**src/rtl/learn_mode_sequencer.sv**
```systemverilog
// Learn-mode song sequencer: walks the note ROM, presents each expected key
// to the key examiner, waits for a hit or a per-note timeout, then waits for
// the key to be released before moving on. Tallies hits and misses per song.
module learn_mode_sequencer #(
  parameter int          ADDR_W       = 4,
  parameter logic [27:0] NOTE_TIMEOUT = 28'd200_000_000,
  parameter logic [3:0]  END_NOTE     = 4'h0
) (
  input  logic              clk,
  input  logic              rst,
  input  logic              start,
  input  logic              abort,
  output logic [ADDR_W-1:0] note_addr,
  input  logic [3:0]        song_note,
  input  logic [3:0]        key_in,
  input  logic              correct_key_press,
  output logic [3:0]        correct_key,
  output logic              busy,
  output logic              done,
  output logic              note_hit,
  output logic              note_miss,
  output logic [ADDR_W:0]   hit_count,
  output logic [ADDR_W:0]   miss_count
);

  typedef enum logic [2:0] {
    IDLE,
    LOAD,
    WAIT_PRESS,
    WAIT_RELEASE,
    DONE
  } state_t;

  localparam logic [ADDR_W-1:0] ADDR_LAST  = {ADDR_W{1'b1}};
  localparam logic [ADDR_W-1:0] ADDR_ONE   = 1;
  localparam logic [ADDR_W:0]   CNT_ONE    = 1;
  localparam logic [27:0]       TIMER_ONE  = 28'd1;
  localparam logic [27:0]       TIMER_LAST = NOTE_TIMEOUT - TIMER_ONE;

  state_t            state, state_n;
  logic [ADDR_W-1:0] addr_n;
  logic [3:0]        key_n;
  logic [27:0]       timer, timer_n;
  logic [ADDR_W:0]   hit_cnt_n, miss_cnt_n;
  logic              done_n, hit_n, miss_n;

  // busy is a pure decode of the song-playing states
  assign busy = (state == LOAD) || (state == WAIT_PRESS) || (state == WAIT_RELEASE);

  // Next-state and next-register values; abort outranks hit/miss in busy states
  always_comb begin
    state_n    = state;
    addr_n     = note_addr;
    key_n      = correct_key;
    timer_n    = timer;
    hit_cnt_n  = hit_count;
    miss_cnt_n = miss_count;
    done_n     = 1'b0;
    hit_n      = 1'b0;
    miss_n     = 1'b0;
    case (state)
      IDLE, DONE: begin
        if (start) begin
          state_n    = LOAD;
          addr_n     = '0;
          hit_cnt_n  = '0;
          miss_cnt_n = '0;
        end
      end
      LOAD: begin
        if (abort || (song_note == END_NOTE)) begin
          state_n = DONE;
          done_n  = 1'b1;
          key_n   = END_NOTE;
        end else begin
          state_n = WAIT_PRESS;
          key_n   = song_note;
          timer_n = '0;
        end
      end
      WAIT_PRESS: begin
        if (abort) begin
          state_n = DONE;
          done_n  = 1'b1;
          key_n   = END_NOTE;
        end else if (correct_key_press) begin
          state_n   = WAIT_RELEASE;
          hit_n     = 1'b1;
          hit_cnt_n = hit_count + CNT_ONE;
          key_n     = END_NOTE;
        end else if (timer == TIMER_LAST) begin
          state_n    = WAIT_RELEASE;
          miss_n     = 1'b1;
          miss_cnt_n = miss_count + CNT_ONE;
          key_n      = END_NOTE;
        end else begin
          timer_n = timer + TIMER_ONE;
        end
      end
      WAIT_RELEASE: begin
        key_n = END_NOTE;
        if (abort) begin
          state_n = DONE;
          done_n  = 1'b1;
        end else if (key_in == END_NOTE) begin
          if (note_addr == ADDR_LAST) begin
            state_n = DONE;
            done_n  = 1'b1;
          end else begin
            state_n = LOAD;
            addr_n  = note_addr + ADDR_ONE;
          end
        end
      end
      default: begin
        state_n = IDLE;
      end
    endcase
  end

  // State and output registers with synchronous reset
  always_ff @(posedge clk) begin
    if (rst) begin
      state       <= IDLE;
      note_addr   <= '0;
      correct_key <= END_NOTE;
      timer       <= '0;
      hit_count   <= '0;
      miss_count  <= '0;
      done        <= 1'b0;
      note_hit    <= 1'b0;
      note_miss   <= 1'b0;
    end else begin
      state       <= state_n;
      note_addr   <= addr_n;
      correct_key <= key_n;
      timer       <= timer_n;
      hit_count   <= hit_cnt_n;
      miss_count  <= miss_cnt_n;
      done        <= done_n;
      note_hit    <= hit_n;
      note_miss   <= miss_n;
    end
  end

endmodule
```
**config.mk**
```make
export PLATFORM = ihp-sg13g2
export DESIGN_NAME = learn_mode_sequencer
export DESIGN_NICKNAME = d
export VERILOG_FILES = /design/src/rtl/learn_mode_sequencer.sv
export SDC_FILE = /design/constraint.sdc
export NUM_CORES = 1
export LEC_CHECK = 0
export BUFFER_PORTS_ARGS = -buffer_cell sg13g2_buf_4
export CORE_MARGIN = 20
export CORE_UTILIZATION = 47
export CTS_BUF_LIST = sg13g2_buf_4
export DETAILED_ROUTE_END_ITERATION = 6
export PLACE_DENSITY = 0.68
export SLEW_MARGIN = 25
export SYNTH_ARGS = -nofsm -noshare
export SYNTH_HDL_FRONTEND = slang
export SYNTH_SLANG_ARGS = --single-unit
export TNS_END_PERCENT = 100
```
**constraint.sdc**
```tcl
create_clock -name clk -period 1.55 [get_ports clk]
set_input_delay 0.31 -clock clk [delete_from_list [all_inputs] [get_ports clk]]
set_output_delay 0.31 -clock clk [all_outputs]
set_load 0.01 [all_outputs]
```
Word-level counts from Yosys, hierarchy flattened
Index checks and enable logic that the tools add are counted.
{"block": "totals", "word_cells": 91, "input_bits": 13, "ff_bits": 52}
{"block": "op_classes", "mux": 40, "n_addsub": 4, "bitwise": 1, "n_reduce_logical": 19, "n_eq_ne": 18}
{"cell": "two-way mux 28 bit", "count": 4}
{"cell": "case mux 28 bit (2 select lines)", "count": 1}
{"cell": "two-way mux 4 bit", "count": 8}
{"cell": "two-way mux 5 bit", "count": 6}
{"cell": "adder 28 x 1 -> 28 bit (second input constant)", "count": 1}
{"cell": "equality test 28 bit (second input constant)", "count": 1}
{"cell": "two-way mux 3 bit", "count": 8}
{"cell": "case mux 5 bit (2 select lines)", "count": 2}
{"cell": "!= test 2 bit (second input constant)", "count": 8}
{"cell": "AND reduction 5 bit", "count": 3}
{"cell": "case mux 3 bit (4 select lines)", "count": 1}
{"cell": "case mux 4 bit (3 select lines)", "count": 1}
{"cell": "adder 5 x 1 -> 5 bit (second input constant)", "count": 2}
{"cell": "logical NOT 4 bit", "count": 2}
{"cell": "case mux 4 bit (2 select lines)", "count": 1}
{"cell": "two-way mux 1 bit", "count": 7}
{"cell": "equality test 3 x 2 -> 1 bit (second input constant)", "count": 2}
{"cell": "nonzero test 2 bit", "count": 3}
{"cell": "adder 4 x 1 -> 4 bit (second input constant)", "count": 1}
{"cell": "equality test 4 bit (second input constant)", "count": 1}
{"cell": "!= test 2 x 1 -> 1 bit (second input constant)", "count": 2}
{"cell": "!= test 4 x 3 -> 1 bit (second input constant)", "count": 1}
{"cell": "AND reduction 4 bit", "count": 1}
{"cell": "OR reduction 4 bit", "count": 1}
{"cell": "other kinds (12)", "count": 14}

Depth between registers and ports, before layout
Gate-level depths: netlist of run 1.
{"block": "depth", "ltp_word": 5, "depth_mapped": 8}

Least setup slack after synthesis of run 1
OpenSTA, ideal clock, no wires.
{"block": "synth_timing", "path_kind": "register -> register", "startpoint": "register timer[9]", "endpoint": "register correct_key[0]", "path_stages_with_launch": 8, "setup_time_ns": 0.118, "setup_slack_ns": 0.204, "t_arrival_ns": 1.228, "cell_sequence": "dfrbpq_1 -> nor4_2 -> nand4_1 -> or4_1 -> buf_4 -> nand2_2 -> nand2_2 -> mux2_1"}
{"block": "synth_between", "elab_chain_len": 3}
{"element": "start, declared", "line_no": "43", "rtl": "logic [27:0] timer, timer_n;"}
{"element": "start signal, assigned", "line_no": "137", "rtl": "timer <= timer_n;"}
{"element": "equality test 28 bit", "line_no": "91", "rtl": "end else if (timer == TIMER_LAST) begin"}
{"element": "!= test 4 x 3 -> 1 bit (no line)"}
{"element": "AND reduction 2 bit (no line)"}
{"element": "end signal, assigned", "line_no": "136", "rtl": "correct_key <= key_n;"}
{"element": "end, declared", "line_no": "17", "rtl": "output logic [3:0] correct_key,"}
No other way between the ends.
A chain may end at the register's enable or synchronous reset.

Worst setup path after layout of run 1
{"block": "layout_timing", "startpoint": "register timer[6]", "endpoint": "register timer[25]"}
{"block": "layout_between", "elab_chain_len": 5, "word_cells_on_any_way": 8, "classes_between": "add/sub: 1; eq/ne: 2; mux: 4; reduce/logical: 1"}
{"element": "adder 28 x 1 -> 28 bit", "line_no": "97", "rtl": "timer_n = timer + TIMER_ONE;"}
{"element": "two-way mux 28 bit", "line_no": "91"}
{"element": "two-way mux 28 bit", "line_no": "86", "rtl": "end else if (correct_key_press) begin"}
{"element": "two-way mux 28 bit", "line_no": "82", "rtl": "if (abort) begin"}
{"element": "case mux 28 bit (2 select lines)", "line_no": "61", "rtl": "case (state)"}
Parallel ways exist; a longest one is shown, timed or not. The select of a mux whose other input is x is not followed.

==> results of run 1 <==
[cell type report]
| type | instances | area [µm²] | area share (%) |
|---|---|---|---|
| multi-input cells | 241 | 2480 | 38.7 |
| tie cells | 52 | 377 | 5.87 |
| repair buffers | 71 | 787 | 12.3 |
| flip-flops and latches | 52 | 2550 | 39.6 |
| clock inverters | 4 | 21.8 | 0.339 |
| inverters | 14 | 76.2 | 1.19 |
| clock buffers | 9 | 131 | 2.03 |
[registers in the layout (all words and copies together), names as in the netlist]
register     count
correct_key      4
miss_count       5
hit_count        5
note_hit         1
state            3
note_miss        1
note_addr        4
timer           28
done             1
[how the worst min path moves through the flow]
stage                   from  endpoint  slack, ns  cells past startpoint
global placement    timer[7]  timer[7]       0.30                      2
CTS                    abort  state[1]       0.22                      2
floorplan           timer[7]  timer[7]       0.27                      2
detailed placement  timer[7]  timer[7]       0.30                      2
finish                 abort  state[1]       0.23                      2
global route           abort  state[1]       0.21                      2
[what timing repair did]
action | CTS | global route
hold buffers | 0 | 0
setup buffers | 0 | 8
setup endpoints to repair | 0 | 18
resized for setup | 0 | 2
[power groups by stage]
| stage | combinational, W | clock [W] | sequential [W] |
|---|---|---|---|
| 6_report | 0.000123 | 0.000507 | 0.00183 |
| 5_1_grt | 0.000137 | 0.000573 | 0.00182 |
| 4_1_cts | 0.000122 | 0.000532 | 0.00183 |
| 3_5_place_dp | 0.000121 | 0 | 0.00185 |
| 3_3_place_gp | 0.000121 | 0 | 0.00185 |
| 2_1_floorplan | 0.0000732 | 0 | 0.00185 |
[cell usage in the layout, fill, tap and decap left out, drive strengths merged]
cell type and n:
nor3 17, buf 80, a21oi 16, nand4 17, nand3 22, a221oi 1
inv 18, nor2 37, or4 4, o21ai 16, a22oi 2, and2 13
or2 4, mux2 5, dfrbpq 52, xnor2 11, and4 3, nor4 16
nand2 21, tiehi 52, nand2b 4, xor2 13, or3 3, a21o 8
nor2b 8
[stage by stage]
step	setup WS, ns	cells	util (%)
floorplan	0.204	371	-
global placement	0.0350	422	57.8
detailed placement	0.0241	422	57.8
CTS	0.0209	435	59.2
global route	0.00644	443	59.9
finish	0.110	443	59.9
[per-layer routing]
metal,vias to the layer above,share of wire [%]
Metal2,1056,52
Metal1,1356,-
Metal3,31,46
Metal5,-,0
Metal4,0,1.8
[kinds of logic (layout without fill, tap and decap cells)]
logic type | Yosys count | count (layout) | synth area share [%]
compound gates | 43 | 43 | 8.17
xor+xnor | 24 | 24 | 6.65
simple gates | 169 | 169 | 30.8
flops | 52 | 52 | 48.6
mux | 5 | 5 | 1.77
other cells | 1 | 52 | 0.139
buf+inv | 26 | 98 | 3.84
==> impl_metrics.json, run 1 <==
{
  "outcome": "finished, final reports clean",
  "track_usage_pct": 6.01,
  "rr_endpoint": "timer[25]",
  "clock_latency_ns": 0.23,
  "syn_inst": 320,
  "use_metal2_pct": 14.9,
  "firstDrtPassIters": 4,
  "r2r_setup_slack_ns": 0.11,
  "yosys.area.top_type_share_pct": 48.6,
  "n_tap_cell": 0,
  "clockPowerShare_pct": 20.6,
  "start_util_pct": 48.8,
  "grt_max_degree": 9,
  "dp_hpwl_um": 7080,
  "synthesis.area_um2": 5240,
  "clock_skew_ns": 0.00454,
  "die_h_um": 146,
  "post-route-drc-count": 0,
  "overflow": 0,
  "synth_area_per_cell_um2": 16.4,
  "synthTopCellsByCount": "dfrbpq_1, nor2_1, nand3_1",
  "cp_slowest_stage_delay_ns": 0.28,
  "startpoint_type": "flop",
  "yosys-top-cells-area": "dfrbpq_1, nor2_1, nand3_1",
  "yosysMostFrequentCell": "dfrbpq_1",
  "place.gp.congestion": 0.536,
  "tightest_slew_ns": 0.301,
  "numCtsBuffers": 9,
  "clkSlewWorstSetupHoldPaths_ns": 0.05,
  "antenna_cells": 0,
  "max_freq_mhz": 694,
  "wl_per_cell_um": 20.5,
  "intPower_w": 0.00209,
  "critPathLaunch": "timer[6]",
  "grt_pass1_wl_um": 14900,
  "p_sw_share_pct": 14.8,
  "power_switching_w": 0.000364,
  "grtUsagemetal3_pct": 9.75,
  "cts-htree-levels": 3,
  "grt_pass1_vias": 2504,
  "holdWs_ns": 0.232,
  "rows": 27,
  "crit_end": "timer[25]",
  "ys_types": 34,
  "maxCapViolCount": 0,
  "fin_tns_setup_ns": 0,
  "cts_tree": "done",
  "drive_gt1_share_pct": 14.7,
  "crit_chain": "nand4_1, or4_1, nor3_2, nand4_1, a21o_1, a21o_1",
  "fin_nets": 454,
  "hold_path.class": "input pin to flop",
  "slew_headroom_pct": 88.0,
  "min_period_ns": 1.44,
  "crit_path_end_kind": "flop",
  "drv_fanout": 0,
  "antenna_found_initial": 0,
  "path_depth": 6,
  "ys.flop_type": "dfrbpq_1",
  "wl_metal4_um": 162,
  "root_buffer": "buf_4",
  "p_comb_share_pct": 5.0,
  "pwr_density_cell_nw_per_um2": 382,
  "port_buffers": 34,
  "cp_max_fo": 6,
  "syn_to_final_growth_pct": 22.6,
  "cp.required_ns": 1.68,
  "leakagePower_nw": 290,
  "arrival_ns": 1.57,
  "wl_metal3_um": 4150,
  "grt_busiest_layer": "Metal2",
  "rsz0062_at_grt": "no",
  "coreArea_um2": 10700,
  "crit_buf_inv": 0,
  "pwr-share-seq_pct": 74.4,
  "fin_crit_sh_pct": 92.9,
  "path_delay_family": "simple AND/OR/NAND/NOR gates",
  "reg2reg_from": "timer[6]",
  "grtUsagemetal4_pct": 0,
  "placed_area_um2": 6200,
  "stdcell_area_um2": 6420,
  "ios": 35,
  "route.vias.total": 2443,
  "vias_per_cell": 5.51,
  "fillCellCount": 600,
  "yosysWarningCount": 1,
  "wl_metal2_um": 4760,
  "critPathKind": "flop to flop",
  "dieArea_um2": 21200,
  "slew_viol_final": 0,
  "first_iter_violations": 127,
  "cts.path.max_buffers": 2,
  "wl_um": 9070,
  "total_power_w": 0.00246,
  "yosysSeqAreaShare_pct": 48.6,
  "hold_violations": 0,
  "setup-violations-final": 0,
  "ys_ff_latch": 52,
  "peakVddDrop_mv": 4.06,
  "die_w_um": 146,
  "yosysTopAreaCell": "dfrbpq_1",
  "cpMaxStageDelayCell": "or4_1",
  "ant_nets": 0,
  "reg2reg_depth": 6,
  "cts.sinks": 52
}
No activity file was read; power rests on OpenSTA's default activity.
==> inputs of run 2 (changes only) <==
--- a/config.mk
+++ b/config.mk
@@ -10,7 +10,7 @@
 export CORE_UTILIZATION = 47
 export CTS_BUF_LIST = sg13g2_buf_4
 export DETAILED_ROUTE_END_ITERATION = 6
-export PLACE_DENSITY = 0.68
+export PLACE_DENSITY = 0.7
 export SLEW_MARGIN = 25
 export SYNTH_ARGS = -nofsm -noshare
 export SYNTH_HDL_FRONTEND = slang
==> constraint.sdc (replaced) <==
create_clock -name clk -period 1.2 [get_ports clk]
set_input_delay 0.24 -clock clk [delete_from_list [all_inputs] [get_ports clk]]
set_output_delay 0.24 -clock clk [all_outputs]
set_load 0.01 [all_outputs]
==> impl_metrics.json, run 2 (synthesis gave the netlist of run 1 again) <==
{
  "maxCapViolCount": 0,
  "fin_crit_sh_pct": 113,
  "track_usage_pct": 6.77,
  "tightest_slew_ns": 0.231,
  "outcome": "finished, violations left",
  "die_h_um": 146,
  "numCtsBuffers": 9,
  "pwr_density_cell_nw_per_um2": 436,
  "cts-htree-levels": 3,
  "rr_endpoint": "timer[25]",
  "largest-register": "timer",
  "critPathLaunch": "timer[24]",
  "fin_nets": 535,
  "rsz0062_at_grt": "yes",
  "syn_to_final_growth_pct": 41.6,
  "grt_pass1_wl_um": 16700,
  "placed_area_um2": 6830,
  "clock_skew_ns": 0.0101,
  "final_common_cell": "buf_1",
  "slew_viol_final": 0,
  "n_tap_cell": 0,
  "reg_top3": "timer x28, hit_count x5, miss_count x5",
  "cp.required_ns": 1.32,
  "crit_end": "timer[25]",
  "drv_fanout": 0,
  "rows": 27,
  "die_w_um": 146,
  "vias_per_cell": 5.34,
  "grt_pass1_vias": 2880,
  "cts.path.max_buffers": 2,
  "first_iter_violations": 116,
  "post-route-drc-count": 0,
  "clock_latency_ns": 0.24,
  "antenna_found_initial": 0,
  "cts.sinks": 52,
  "setup_ws_ns": -0.161,
  "largest_reg_flops": 28,
  "arrival_ns": 1.49,
  "fin_tns_setup_ns": -3.35,
  "wl_per_cell_um": 19.8,
  "cts_tree": "done",
  "ant_nets": 0,
  "slew_headroom_pct": 90.8,
  "crit_path_end_kind": "flop",
  "overflow": 0,
  "drive_gt1_share_pct": 23.7,
  "dp_hpwl_um": 7890,
  "dieArea_um2": 21200,
  "peakVddDrop_mv": 8.86,
  "reg2reg_from": "timer[24]",
  "firstDrtPassIters": 4,
  "port_buffers": 34,
  "critPathKind": "flop to flop",
  "root_buffer": "buf_4",
  "start_util_pct": 48.8,
  "startpoint_type": "flop",
  "route.vias.total": 2816,
  "setup-violations-final": 37,
  "most-common-layout-cells": "buf_1, tiehi, buf_4",
  "grt_max_degree": 9,
  "stdcell_area_um2": 7420,
  "min_path_cells": 3,
  "place.gp.congestion": 0.502,
  "wl_um": 10400,
  "hold_violations": 0,
  "clkSlewWorstSetupHoldPaths_ns": 0.05,
  "finish.utilization_pct": 69.2,
  "cp_max_fo": 4,
  "r2r_setup_slack_ns": -0.16,
  "violations": "setup timing",
  "hold_path.class": "input pin to flop",
  "coreArea_um2": 10700,
  "reg2reg_depth": 8,
  "ios": 35,
  "max_freq_mhz": 735,
  "antenna_cells": 0,
  "leakagePower_nw": 245,
  "min_period_ns": 1.36
}
run 2: cell count changes in the layout (fill, tap and decap cells not counted), sizes merged:
cell and delta:
buf +81, inv +3
run 2: critical path, stage by stage, from the launching register on:
cell,delay [ns]
dfrbpq_2,0.20
and4_1,0.18
nand3_1,0.15
or4_1,0.28
buf_1,0.11
buf_8,0.08
nand3_1,0.08
nor3_1,0.06
a21o_1,0.10
run 2: power by group:
part,switching [W],internal [W],total [W]
Sequential,0.00000636,0.00235,0.00236
Clock,0.000381,0.000294,0.000675
Combinational,0.000108,0.0000914,0.000200
Total,0.000495,0.00274,0.00323
run 2: cell type report:
class	instances	area [µm²]
Tie cell	52	377
Timing Repair Buffer	152	1590
Sequential cell	52	2570
Clock buffer	9	131
Multi-Input combinational cell	241	2650
Inverter	14	76.2
Clock inverter	7	38.1
Fill cell	529	3310
run 2: layer usage:
metal / vias up / global-route usage (%) / routed length, µm
Metal1: 1529 / - / -
Metal2: 1234 / 17.3 / 5590
Metal3: 53 / 10.4 / 4380
Metal4: 0 / 0.216 / 447
Metal5: - / 0 / 0
run 2: worst min-delay path by stage:
stage,startpoint,end,slack (ns)
floorplan,timer[7],timer[7],0.27
global placement,timer[21],timer[21],0.30
detailed placement,timer[21],timer[21],0.31
CTS,abort,state[1],0.20
global route,abort,state[1],0.19
finish,abort,state[1],0.22
run 2: metrics by stage:
| stage | hold slack (ns) | instances | power (W) | setup WS, ns |
|---|---|---|---|---|
| 2_1_floorplan | 0.275 | 371 | 0.00249 | -0.0777 |
| 3_3_place_gp | 0.301 | 490 | 0.00257 | -0.146 |
| 3_5_place_dp | 0.315 | 490 | 0.00257 | -0.171 |
| 4_1_cts | 0.197 | 520 | 0.00325 | -0.118 |
| 5_1_grt | 0.195 | 527 | 0.00335 | -0.240 |
| 6_report | 0.220 | 527 | 0.00323 | -0.161 |
run 2: timing repair:
| action | CTS | global route |
|---|---|---|
| hold buffers | 0 | 0 |
| resized for setup | 25 | 21 |
| setup buffers | 14 | 7 |
| pin swaps | 47 | 26 |
| endpoints found under the setup margin | 39 | 47 |
==> inputs of run 3 (changes only) <==
--- a/config.mk
+++ b/config.mk
@@ -5,12 +5,13 @@
 export SDC_FILE = /design/constraint.sdc
 export NUM_CORES = 1
 export LEC_CHECK = 0
+export ABC_AREA = 1
 export BUFFER_PORTS_ARGS = -buffer_cell sg13g2_buf_4
 export CORE_MARGIN = 20
 export CORE_UTILIZATION = 47
 export CTS_BUF_LIST = sg13g2_buf_4
 export DETAILED_ROUTE_END_ITERATION = 6
-export PLACE_DENSITY = 0.7
+export PLACE_DENSITY = 0.71
 export SLEW_MARGIN = 25
 export SYNTH_ARGS = -nofsm -noshare
 export SYNTH_HDL_FRONTEND = slang
==> impl_metrics.json, run 3 <==
{
  "outcome": "finished, violations left",
  "violations": "setup timing",
  "cts_tree": "done",
  "yosysSeqAreaShare_pct": 50.6,
  "crit_path_end_kind": "flop",
  "fin_crit_sh_pct": 115,
  "ys_types": 27,
  "min_period_ns": 1.38,
  "clock_skew_ns": 0.00376,
  "cp_common_cell": "nand2_2",
  "yosysWarningCount": 1,
  "numCtsBuffers": 9,
  "fin_nets": 578,
  "root_buffer": "buf_4",
  "cp.required_ns": 1.32,
  "drive_gt1_share_pct": 30.7,
  "yosysMostFrequentCell": "nor2_1",
  "cp_max_fo": 5,
  "synthTopCellsByCount": "nor2_1, dfrbpq_1, nand2_1",
  "arrival_ns": 1.50,
  "clkSlewWorstSetupHoldPaths_ns": 0.05,
  "first_iter_violations": 188,
  "cp_slowest_stage_delay_ns": 0.19,
  "crit_buf_inv": 3,
  "syn_inst": 342,
  "start_util_pct": 49.7,
  "wl_um": 10400,
  "setup-violations-final": 42,
  "yosysTopAreaCell": "dfrbpq_1",
  "wl_metal2_um": 6050,
  "place.gp.congestion": 0.453,
  "track_usage_pct": 6.90,
  "largest_reg_flops": 28,
  "wl_metal3_um": 4030,
  "wl_metal4_um": 315,
  "startpoint_type": "flop",
  "wl_per_cell_um": 18.3,
  "antenna_cells": 0,
  "vias_per_cell": 4.98,
  "r2r_setup_slack_ns": -0.18,
  "multi_input_area_um2": 2480,
  "drv_fanout": 0,
  "ff_latch_area_um2": 2560,
  "ys_ff_latch": 52,
  "path_delay_family": "simple AND/OR/NAND/NOR gates",
  "cts-htree-levels": 3,
  "final_common_cell": "buf_1",
  "route.vias.total": 2825,
  "cts.sinks": 52,
  "clock_latency_ns": 0.24,
  "crit_chain": "buf_1, inv_1, nand2_2, nor4_2, nand3_1, nand2_2, a21oi_2, buf_2, nand2_2, nand2_2, a21oi_1, nor3_2",
  "cpMaxStageDelayCell": "dfrbpq_1",
  "finish.utilization_pct": 72.9,
  "largest-register": "timer",
  "leakagePower_nw": 207,
  "ys.flop_type": "dfrbpq_1",
  "hold_path.class": "input pin to flop",
  "rsz0062_at_grt": "yes",
  "dp_hpwl_um": 7800,
  "critPathKind": "flop to flop",
  "rows": 26,
  "die_h_um": 144,
  "syn_to_final_growth_pct": 46.7,
  "ant_nets": 0,
  "post-route-drc-count": 0,
  "most-common-layout-cells": "buf_1, tiehi, dfrbpq_1",
  "cts.path.max_buffers": 2,
  "synthesis.area_um2": 5040,
  "hold_violations": 0,
  "ios": 35,
  "firstDrtPassIters": 4,
  "ctsHoldBuffers": 0,
  "die_w_um": 144,
  "coreArea_um2": 10100,
  "overflow": 0,
  "slew_headroom_pct": 90.3,
  "max_freq_mhz": 722,
  "grt_max_degree": 9,
  "yosys.area.top_type_share_pct": 50.6,
  "tightest_slew_ns": 0.243,
  "port_buffers": 34,
  "setup_ws_ns": -0.184,
  "grt_pass1_wl_um": 16000,
  "peakVddDrop_mv": 10.1,
  "reg_top3": "timer x28, hit_count x5, miss_count x5",
  "dieArea_um2": 20600,
  "slew_viol_final": 0,
  "yosys-top-cells-area": "dfrbpq_1, nor2_1, nand2_1",
  "antenna_found_initial": 0,
  "fillCellCount": 512,
  "pwr_density_cell_nw_per_um2": 683,
  "n_tap_cell": 0,
  "fin_tns_setup_ns": -5.80,
  "maxCapViolCount": 0,
  "synth_area_per_cell_um2": 14.7,
  "grt_pass1_vias": 2723
}
-- run 3: path summary, 6_finish.rpt --
path / cells after the start / endpoint / from
max: 12 / correct_key[2] / timer[10]
min: 2 / timer[13] / rst
max reg2reg: 12 / correct_key[2] / timer[10]
min reg2reg: 2 / correct_key[0] / correct_key[0]
-- run 3: repair_timing --
| action | CTS | global route |
|---|---|---|
| gates resized for setup | 22 | 71 |
| pin swaps | 18 | 31 |
| endpoints found under the setup margin | 44 | 48 |
| setup buffers | 13 | 16 |
| hold endpoints to repair | 0 | 0 |
-- run 3: metrics by stage --
| step | area [µm²] | hold WS, ns | instances | power (W) | worst slack [ns] |
|---|---|---|---|---|---|
| 6_report | 7390 | 0.156 | 567 | 0.00505 | -0.184 |
| 5_1_grt | 7390 | 0.143 | 567 | 0.00531 | -0.320 |
| 4_1_cts | 7020 | 0.143 | 554 | 0.00486 | -0.212 |
| 3_5_place_dp | 6670 | 0.301 | 528 | 0.00408 | -0.232 |
| 3_3_place_gp | 6670 | 0.294 | 528 | 0.00404 | -0.202 |
| 2_1_floorplan | 5450 | 0.280 | 393 | 0.00345 | -0.160 |
-- run 3: metal layers --
metal   global-route usage, %  share of wire [%]  vias up
Metal5                      0                  0        -
Metal4                 0.0920                3.0        0
Metal3                   9.76                 39       63
Metal2                   18.9                 58     1199
Metal1                      -                  -     1563
-- run 3: worst register-to-register path, stage delays in order (launching register included) --
cell and delay (ns):
dfrbpq_1 0.19, buf_1 0.09, inv_1 0.06, nand2_2 0.05
nor4_2 0.10, nand3_1 0.17, nand2_2 0.07, a21oi_2 0.09
buf_2 0.10, nand2_2 0.06, nand2_2 0.11, a21oi_1 0.13
nor3_2 0.06
-- run 3: cell type report --
class,count,share of cell area (%)
sequential,52,34.6
multi-input combinational,242,33.5
timing repair buffer,166,20.9
tie,52,5.11
inverter,42,3.73
clock buffer,9,1.77
clock inverter,4,0.295
-- run 3: where the power goes --
group | internal [W] | switching [W]
combinational | 0.000783 | 0.000975
sequential | 0.00254 | 0.0000802
clock | 0.000287 | 0.000381
total | 0.00361 | 0.00144
-- run 3: cell families after synthesis --
kind of cell / after synthesis / synth area share (%)
DFF: 52 / 50.6
other: 1 / 0.144
AOI/OAI and AO/OA: 53 / 9.94
and+or+nand+nor: 189 / 33.1
buffers and inverters: 47 / 6.30
